$ cat src/rtl/gxor_serial_ctrl.sv
// Bit-serial XOR sequencer: streams two captured operands LSB-first through one
// shared gxor gate and assembles the result word and its parity.

module gxor (
  input  logic a,
  input  logic b,
  output logic y
);
  assign y = a ^ b;
endmodule

module gxor_serial_ctrl #(
  parameter int WIDTH = 8
) (
  input  logic                       clk,
  input  logic                       rst_n,
  input  logic                       start,
  input  logic                       abort,
  input  logic [WIDTH-1:0]           op_a,
  input  logic [WIDTH-1:0]           op_b,
  output logic                       busy,
  output logic                       done,
  output logic [WIDTH-1:0]           result,
  output logic                       parity,
  output logic [$clog2(WIDTH):0]     bit_idx
);
  localparam int IW = $clog2(WIDTH) + 1;

  typedef enum logic [1:0] {
    ST_IDLE = 2'd0,
    ST_RUN  = 2'd1,
    ST_DONE = 2'd2
  } state_t;

  state_t           r_state;
  logic [WIDTH-1:0] r_sa;
  logic [WIDTH-1:0] r_sb;
  logic [WIDTH-1:0] r_result;
  logic             r_par;
  logic [IW-1:0]    r_bit_idx;
  logic             r_busy;
  logic             r_done;
  logic             w_y;
  logic [WIDTH-1:0] w_y_msb;

  gxor u_gxor (
    .a (r_sa[0]),
    .b (r_sb[0]),
    .y (w_y)
  );

  // Gate output enters at the MSB so that after WIDTH shifts bit i lands at position i.
  assign w_y_msb = WIDTH'(w_y) << (WIDTH - 1);

  always_ff @(posedge clk or negedge rst_n) begin
    if (!rst_n) begin
      r_state   <= ST_IDLE;
      r_sa      <= '0;
      r_sb      <= '0;
      r_result  <= '0;
      r_par     <= 1'b0;
      r_bit_idx <= '0;
      r_busy    <= 1'b0;
      r_done    <= 1'b0;
    end else begin
      case (r_state)
        ST_IDLE: begin
          r_done <= 1'b0;
          if (start) begin
            r_sa      <= op_a;
            r_sb      <= op_b;
            r_result  <= '0;
            r_par     <= 1'b0;
            r_bit_idx <= '0;
            r_busy    <= 1'b1;
            r_state   <= ST_RUN;
          end
        end
        ST_RUN: begin
          if (abort) begin
            r_result  <= '0;
            r_par     <= 1'b0;
            r_bit_idx <= '0;
            r_busy    <= 1'b0;
            r_state   <= ST_IDLE;
          end else begin
            r_result  <= (r_result >> 1) | w_y_msb;
            r_par     <= r_par ^ w_y;
            r_sa      <= r_sa >> 1;
            r_sb      <= r_sb >> 1;
            r_bit_idx <= r_bit_idx + IW'(1);
            if (r_bit_idx == IW'(WIDTH - 1)) begin
              r_done  <= 1'b1;
              r_state <= ST_DONE;
            end
          end
        end
        ST_DONE: begin
          r_done  <= 1'b0;
          r_busy  <= 1'b0;
          r_state <= ST_IDLE;
        end
        default: begin
          r_done  <= 1'b0;
          r_busy  <= 1'b0;
          r_state <= ST_IDLE;
        end
      endcase
    end
  end

  assign busy    = r_busy;
  assign done    = r_done;
  assign result  = r_result;
  assign parity  = r_par;
  assign bit_idx = r_bit_idx;
endmodule

$ cat config.mk
export PLATFORM = asap7
export DESIGN_NAME = gxor_serial_ctrl
export DESIGN_NICKNAME = d
export VERILOG_FILES = /design/src/rtl/gxor_serial_ctrl.sv
export SDC_FILE = /design/constraint.sdc
export NUM_CORES = 1
export LEC_CHECK = 0
export ABC_AREA = 1
export BUFFER_PORTS_ARGS = -buffer_cell BUFx2_ASAP7_75t_R
export CORE_MARGIN = 2
export CORE_UTILIZATION = 55
export CORNER = BC
export CTS_BUF_LIST = BUFx16f_ASAP7_75t_R
export CTS_CLUSTER_DIAMETER = 25
export DETAILED_ROUTE_END_ITERATION = 8
export PLACE_DENSITY = 0.77
export SYNTH_ARGS = -nofsm -noshare
export SYNTH_HDL_FRONTEND = slang
export SYNTH_SLANG_ARGS = --single-unit
$ cat constraint.sdc
# times in ps, capacitances in fF
create_clock -name clk -period 210 [get_ports clk]
set_input_delay 10.5 -clock clk [delete_from_list [all_inputs] [get_ports clk]]
set_output_delay 10.5 -clock clk [all_outputs]
set_load 1 [all_outputs]
==> metrics, run 1 <==
routed vias/inst 5.76; worst min path class input pin to flip-flop; area delta synth->final 24.0%; M4 Use GR 0.0189; worst-case clock skew 1.77 ps; leakage power 17.1 nW; Crit path largest cell delay 57 ps; die width 11.3 um; Core Util, Final 0.715; Residual DRC 0; largest net degree at the start of global routing 34; GPL Wtd Cong 0.543; CP Capture Type flip-flop; fmax 5290 MHz; flops & latches, synth 33; Worst slew margin 0.600; DR iter-0 viols 63; CTS tree built; share of cells above drive strength 1 0.253; Routed WL 499 um; worst path required time 225 ps; Final nets 288; Worst-Skew Late Latency 31 ps; crit-path leading delay family buffers and inverters; adder and majority gate portion of the synthesized area 0; GRT M2 Usage 0.112; initial cell density of the core 0.577; largest family of logic cells by synthesized area simple AND/OR/NAND/NOR gates; setup ws final 21.0 ps; post-CTS setup buffer count 0; status finished clean; Tcrit/Tclk final 0.900; Main synth FF type DFFASRHQNx1; clk buf depth 2; critical path data arrival time 204 ps; Worst Max-Slew Pin Slew 128 ps; simple-gate share of the synthesized area 0.259; total grt overflow 0; Async S/R FF share, synth 1.00; busiest grt layer M2; Die ar. 127 sq um; Setup Slack @ Placement 22.9 ps; hold_buf cts 3; Compound-Gate Fraction of Synth Area 0.207; Mapped Area 29.1 sq um; vias in the first global route 1728; Ys Warns 1; top cell type's share of synthesized area 0.430; vias 1849; H-tree depth 2; Rows 26; Final Hold Viols 0; Die H 11.3 um; RSZ-0062 raised after global routing no; Crit Path Class flip-flop to flip-flop; Core ar. 50.4 sq um; crit path cell chain BUFx3, AO21x1, INVx2, OAI22x1; CP Max Fanout 17; antenna diode count 0; Mean Syn Cell Area 0.149 sq um; first-pass GRT wire length 836 um; Post-DRT Antenna Nets 0; buffers added on ports 34; power per cell area 24100 nW/um^2; fin crit period 189 ps; GRT Util Overall 0.0508; Ports 35; fill cell count 283; clock slew seen by the registers of the worst setup and hold paths 9 ps; maxcap violations 0; Root Buffer BUFx16f; Seq/Total Area, Yosys 0.430; post-synthesis xor/xnor area fraction 0.0110; Synth area leaders DFFASRHQNx1, OAI21x1, NAND2x1; routed length per instance 1.55 um; First-pass DRT Iterations 2; Mapped Cells 195; DP HPWL 384 um; setup violators final 0; CP startpoint kind flip-flop; WP buf/inv 2; GR Layer Usage M3 0.0977; largest area contributor in the netlist DFFASRHQNx1; Sink Count 33; critical path's slowest cell DFFASRHQNx1; Netlist cell types 23; CTS buffer count 5; setup_tns 0 ps; # resized after CTS 0; count of pins over their slew limit 0; Max VDD drop 11.4 mV
## worst paths after layout
path | start | end | slack, ps | cells past startpoint
hold / removal | op_a[6] | r_sa[6]$_DFFE_PN0P_ | 1 | 5
hold reg to reg | result[0]$_DFFE_PN0P_ | result[0]$_DFFE_PN0P_ | 38 | 1
setup / recovery | r_state[0]$_DFFE_PN0P_ | result[2]$_DFFE_PN0P_ | 21 | 4
min in group asynchronous | rst_n | result[2]$_DFFE_PN0P_ | 7 | 2
max in group asynchronous | rst_n | r_state[0]$_DFFE_PN0P_ | 178 | 2
setup reg to reg | r_state[0]$_DFFE_PN0P_ | result[2]$_DFFE_PN0P_ | 21 | 4
## Yosys cell counts, types with 3 or more instances
library cell	number
NOR2x1	6
OAI22x1	9
AO21x1	3
NAND2x2	9
BUFx2	3
INVx1	34
AOI21x1	3
DFFASRHQNx1	33
NAND2x1	29
NAND3x1	14
OAI21x1	35
BUFx3	4
## logic make-up (layout without fill, tap and decap cells)
family | Yosys count | in the layout
simple gates | 63 | 63
compound gates | 50 | 50
buf+inv | 46 | 88
flops | 33 | 33
xor+xnor | 2 | 2
other cells | 1 | 33
## tightest hold or removal path, stage by stage
cell and delay (ps):
BUFx2 11, OAI21x1 5, OAI21x1 6, NAND2x2 6, NAND2x1 5
## area by class of cell
type | instances | area [sq um] | share of cell area
Multi-Input combinational cell | 115 | 13.9 | 0.385
Sequential cell | 33 | 12.5 | 0.347
Timing Repair Buffer | 43 | 3.22 | 0.0894
Inverter | 37 | 1.68 | 0.0465
Clock buffer | 5 | 1.60 | 0.0445
Tap cell | 52 | 1.52 | 0.0421
Tie cell | 33 | 1.44 | 0.0400
Clock inverter | 3 | 0.204 | 0.00566
## layout by cell type, fill, tap and decap left out
master / count
NAND2x2: 9
BUFx16f: 5
BUFx2: 37
AND2x2: 1
NOR2x1: 6
INVx3: 1
TIEHIx1: 33
INVx2: 4
NOR3x1: 1
DFFASRHQNx1: 33
OAI21x1: 35
NAND3x2: 2
INVx4: 1
AOI21x1: 3
NAND2x1: 29
OAI22x1: 9
XOR2x2: 1
BUFx3: 6
XNOR2x2: 1
AND3x1: 1
INVx1: 34
NAND3x1: 14
AO21x1: 3
## sequential cells by signal, indices dropped and copies added, names as in the netlist
register  flops
busy          1
done          1
r_sb          8
r_sa          8
r_state       2
bit_idx       4
parity        1
result        8
## through the flow
step           std cells  power (mW)  hold WS, ps  area (sq um)
3_5_place_dp         310       0.541         26.4          34.0
6_report             321       0.867         1.25          36.0
4_1_cts              321       0.872        0.668          36.0
5_1_grt              321       0.895         1.18          36.0
3_3_place_gp         310       0.537         26.2          34.0
2_1_floorplan        227       0.503        -6.40          30.5
## routing by layer
metal  part of all wire  wire length [um]  up-vias
M1                    -                 -      725
M2                 0.37               185      999
M3                 0.49               245      100
M4                0.082                41       25
M5                0.052                26        0
M6                    0                 0        0
M7                    0                 0        -
## power by group
part           internal (mW)  switching, mW
Clock                  0.222          0.108
Combinational         0.0951          0.165
Sequential             0.238         0.0392
Total                  0.555          0.312
Note: power is estimated with default switching activity, not from simulation.
==> inputs of run 2 (changes only) <==
CORE_MARGIN = not set   (was 2)
CORE_UTILIZATION = 25   (was 55)
PLACE_DENSITY = 0.41   (was 0.77)
==> metrics, run 2 (synthesis results as in run 1) <==
status finished with violations; violated checks negative hold slack; Top cell by count, worst path BUFx3; GPL Wtd Cong 0.495 (-9.0%); DR top layer M5; most frequent cells in the layout BUFx2, INVx1, OAI21x1; setup_tns 0 ps (unchanged); WL M4 28 um (-32%); routed length per instance 1.57 um (+0.80%); worst min path class input pin to asynchronous set/reset pin; worst-case clock skew 1.73 ps (-0.0369 ps); hold slack final -0.471 ps (-1.72 ps); WP buf/inv 3 (+1); share of cells above drive strength 1 0.260 (+0.00729); placed cells 339 (+9.4%); Critical Path End r_sb[7]$_DFFE_PN0P_; M2 Routed Length 230 um (+24%); R2R cell count 6 (+2); Sink Count 33 (unchanged); CTS tree built; H-tree depth 2 (unchanged); r2r setup slk 23 ps (+2 ps); leakage power 17.4 nW (+1.8%); crit-path leading delay family buffers and inverters; DR iter-0 viols 13 (-79%); Ports 35 (unchanged); fin crit period 187 ps (-1.78 ps); CTS buffer count 5 (unchanged); power per cell area 23500 nW/um^2 (-2.3%); count of pins over their slew limit 0 (unchanged); area delta synth->final 28.0%; Worst Max-Slew Pin Slew 118 ps (-10.4 ps); First-pass DRT Iterations 2 (unchanged); Stages on worst setup path 6 (+2); first-pass GRT wire length 923 um (+10%); vias in the first global route 1886 (+9.1%); die width 12.8 um (+13%); reg-to-reg endpoint r_sb[7]$_DFFE_PN0P_; critical path's slowest cell DFFASRHQNx1; Residual DRC 0 (unchanged); Final nets 292 (+1.4%); Root Buffer BUFx16f; Worst slew margin 0.633 (+0.0324); Die H 12.8 um (+13%); Rows 39 (+50%); most common cell after layout, fill and taps aside BUFx2; maxcap violations 0 (unchanged); Worst-Skew Late Latency 32 ps (about the same); CP startpoint kind flip-flop; setup violators final 0 (unchanged); RSZ-0062 raised after global routing no; routed vias/inst 5.28 (-8.3%); CP Capture Type flip-flop; critical path data arrival time 213 ps (+9 ps); Core ar. 113 sq um (+120%); DP HPWL 395 um (+3.0%); worst path required time 236 ps (+11 ps); fmax 5340 MHz (+0.95%); buffers added on ports 34 (unchanged); Tcrit/Tclk final 0.891 (-0.00846); M3 WL 265 um (+8.2%); largest net degree at the start of global routing 34 (unchanged); CP Max Fanout 17 (unchanged); antenna diode count 0 (unchanged); post-CTS setup buffer count 0 (unchanged); Final Hold Viols 4 (+4); Worst Setup SP r_state[0]$_DFFE_PN0P_; GRT Util Overall 0.0454 (-0.00542); Die ar. 163 sq um (+29%); Crit path largest cell delay 63 ps (+6 ps); clock slew seen by the registers of the worst setup and hold paths 8 ps (about the same); Routed WL 550 um (+10%); total grt overflow 0 (unchanged); crit path cell chain BUFx3, NAND3x2, BUFx3, INVx1, NAND2x1, OAI21x1; r2r startpoint r_state[0]$_DFFE_PN0P_; Crit Path Class flip-flop to flip-flop; Post-DRT Antenna Nets 0 (unchanged); Non-Filler Instances 351 (+9.3%); initial cell density of the core 0.257 (-0.320); clk buf depth 2 (unchanged); vias 1855 (+0.32%); Max VDD drop 6.97 mV (-39%)
run 2: through the flow:
stage / power, mW / hold WS [ps] / setup WS [ps] / util / cell area, sq um
3_3_place_gp: 0.552 / 26.5 / 25.4 / 0.311 / 35.2
4_1_cts: 0.886 / 0.107 / 21.4 / 0.329 / 37.2
3_5_place_dp: 0.552 / 26.6 / 23.3 / 0.311 / 35.2
6_report: 0.875 / -0.471 / 22.8 / 0.329 / 37.2
5_1_grt: 0.911 / 1.04 / 15.5 / 0.329 / 37.2
2_1_floorplan: 0.503 / -6.40 / 48.2 / - / 30.5
run 2: routing by layer:
metal / vias to the layer above / global-route usage
M1: 733 / -
M2: 1034 / 0.106
M3: 60 / 0.0828
M4: 28 / 0.0172
M5: 0 / 0.0183
M6: 0 / 0
M7: - / 0
run 2: worst min path at each step:
stage,start,to
floorplan,rst_n,bit_idx[0]$_DFFE_PN0P_
global placement,op_a[7],r_sa[7]$_DFFE_PN0P_
detailed placement,op_a[7],r_sa[7]$_DFFE_PN0P_
CTS,op_a[6],r_sa[6]$_DFFE_PN0P_
global route,rst_n,r_sb[3]$_DFFE_PN0P_
finish,rst_n,r_sb[3]$_DFFE_PN0P_
run 2: final cells by class:
| type | instances | area [sq um] |
|---|---|---|
| Fill cell | 584 | 75.9 |
| Multi-Input combinational cell | 115 | 13.9 |
| Sequential cell | 33 | 12.5 |
| Timing Repair Buffer | 47 | 3.67 |
| Tap cell | 78 | 2.27 |
| Inverter | 37 | 1.68 |
| Clock buffer | 5 | 1.60 |
| Tie cell | 33 | 1.44 |
| Clock inverter | 3 | 0.175 |
run 2: timing repair:
| action | CTS | global route |
|---|---|---|
| resized for setup | 0 | 0 |
| hold endpoints to repair | 4 | 0 |
| hold buffers | 4 | 0 |
run 2: power by group:
group	switching [mW]	internal [mW]
Sequential	0.0389	0.238
Combinational	0.167	0.102
Clock	0.108	0.221
==> inputs of run 3 (changes only) <==
CORE_MARGIN = 1.5   (was not set)
==> metrics, run 3 (synthesis results as in run 1) <==
status finished with violations; violated checks negative hold slack; first-pass GRT wire length 946 um (+2.5%); share of cells above drive strength 1 0.268 (+0.00804); critical path data arrival time 204 ps (-9 ps); Worst slew margin 0.644 (+0.0111); setup_tns 0 ps (unchanged); Core ar. 113 sq um (unchanged); setup violators final 0 (unchanged); most common cell after layout, fill and taps aside BUFx2; sequential share of power 0.318 (about the same); setup ws final 31.9 ps (+9.12 ps); Worst Max-Slew Pin Slew 114 ps (-3.54 ps); fill cell count 605 (+3.6%); Post-DRT Antenna Nets 0 (unchanged); Rows 39 (unchanged); R2R cell count 5 (-1); maxcap violations 0 (unchanged); DR iter-0 viols 32 (+19); largest net degree at the start of global routing 34 (unchanged); clock network power share 0.377 (about the same); most frequent cells in the layout BUFx2, INVx1, OAI21x1; antenna diode count 0 (unchanged); initial cell density of the core 0.257 (unchanged); GRT Util Overall 0.0391 (-0.00630); Final Hold Viols 1 (-3); routed length per instance 1.60 um (+2.0%); power per cell area 23400 nW/um^2 (-0.60%); clk buf depth 2 (unchanged); crit path cell chain NAND3x2, BUFx3, INVx1, NAND2x1, OAI21x1; r2r startpoint r_state[0]$_DFFE_PN0P_; vias in the first global route 1838 (-2.5%); CTS tree built; Crit path largest cell delay 67 ps (+4 ps); CP Capture Type flip-flop; multi-input logic area 13.9 sq um (unchanged); Root Buffer BUFx16f; CTS buffer count 5 (unchanged); total grt overflow 0 (unchanged); Setup Slack @ Placement 34.4 ps (+11.0 ps); count of pins over their slew limit 0 (unchanged); area delta synth->final 28.7%; Final nets 295 (+1.0%); Tcrit/Tclk final 0.848 (-0.0434); Crit Path Class flip-flop to flip-flop; worst min path class input pin to asynchronous set/reset pin; CP startpoint kind flip-flop; Residual DRC 0 (unchanged); worst path required time 236 ps (about the same); hold slack final -0.806 ps (-0.335 ps); RSZ-0062 raised after global routing no; DP HPWL 401 um (+1.5%); Worst-Skew Late Latency 32 ps (about the same); vias 1885 (+1.6%); Sequential Area 12.5 sq um (unchanged); P_int 560 uW (-0.18%); Ports 35 (unchanged); crit-path leading delay family flip-flops; CP Max Fanout 17 (unchanged); First-pass DRT Iterations 2 (unchanged); Sink Count 33 (unchanged); die width 13.8 um (+7.8%); sw power 314 uW (about the same); # resized after CTS 0 (unchanged); fin crit period 178 ps (-9.12 ps); Comb power frac 0.305 (-0.002); GPL Wtd Cong 0.486 (-1.7%); H-tree depth 2 (unchanged); buffers added on ports 34 (unchanged); critical path's slowest cell DFFASRHQNx1; r2r setup slk 32 ps (+9 ps); clock slew seen by the registers of the worst setup and hold paths 10 ps (+2 ps); leakage power 17.5 nW (+0.45%); Die H 13.8 um (+7.8%); Die ar. 190 sq um (+16%); Routed WL 566 um (+2.9%); reg-to-reg endpoint r_sa[7]$_DFFE_PN0P_; routed vias/inst 5.32 (+0.76%); Sw Share 0.359 (+0.000570); WP buf/inv 2 (-1); fmax 5620 MHz (+5.1%); Max VDD drop 7.41 mV (+6.4%); worst-case clock skew 2.79 ps (+1.06 ps)
run 3: worst max path at each step:
stage / start / end / slack [ps] / depth (start not counted)
2_1_floorplan: r_state[0]$_DFFE_PN0P_ / r_sa[6]$_DFFE_PN0P_ / 48 / 7
3_3_place_gp: r_state[1]$_DFFE_PN0P_ / r_sb[7]$_DFFE_PN0P_ / 36 / 5
3_5_place_dp: r_state[1]$_DFFE_PN0P_ / r_sa[7]$_DFFE_PN0P_ / 34 / 5
4_1_cts: r_state[1]$_DFFE_PN0P_ / r_sa[7]$_DFFE_PN0P_ / 32 / 5
5_1_grt: r_state[0]$_DFFE_PN0P_ / r_sb[7]$_DFFE_PN0P_ / 24 / 5
6_report: r_state[0]$_DFFE_PN0P_ / r_sa[7]$_DFFE_PN0P_ / 32 / 5
run 3: stage by stage:
| stage | area, sq um | std cells | utilization | hold WS, ps | power, mW |
|---|---|---|---|---|---|
| floorplan | 30.5 | 227 | - | -6.40 | 0.503 |
| global placement | 35.0 | 337 | 0.309 | 26.4 | 0.549 |
| detailed placement | 35.0 | 337 | 0.309 | 26.9 | 0.549 |
| CTS | 37.4 | 354 | 0.331 | 0.00383 | 0.885 |
| global route | 37.4 | 354 | 0.331 | 0.398 | 0.909 |
| finish | 37.4 | 354 | 0.331 | -0.806 | 0.874 |
run 3: repair_timing:
item,4_1_cts,5_1_grt
setup buffers,0,0
hold endpoints to repair,9,0
hold buffers,9,0
run 3: power groups by stage:
stage | clock (mW) | combinational, mW | sequential (mW)
2_1_floorplan | 0 | 0.229 | 0.274
3_3_place_gp | 0 | 0.268 | 0.281
3_5_place_dp | 0 | 0.267 | 0.281
4_1_cts | 0.335 | 0.272 | 0.279
5_1_grt | 0.344 | 0.284 | 0.282
6_report | 0.329 | 0.267 | 0.278
run 3: metal layers:
layer | wire length (um) | vias up | share of wire | global-route usage
M4 | 31 | 31 | 0.055 | 0.0150
M7 | 0 | - | 0 | 0
M3 | 270 | 60 | 0.48 | 0.0720
M6 | 0 | 0 | 0 | 0
M2 | 233 | 1055 | 0.41 | 0.0870
M5 | 30 | 0 | 0.053 | 0.0185
M1 | - | 739 | - | -
run 3: cell type report:
type,count,share of cell area
Tie cell,33,0.0386
Clock inverter,3,0.00468
Tap cell,78,0.0608
Timing Repair Buffer,50,0.103
Multi-Input combinational cell,115,0.371
Sequential cell,33,0.334
Inverter,37,0.0448
Clock buffer,5,0.0429
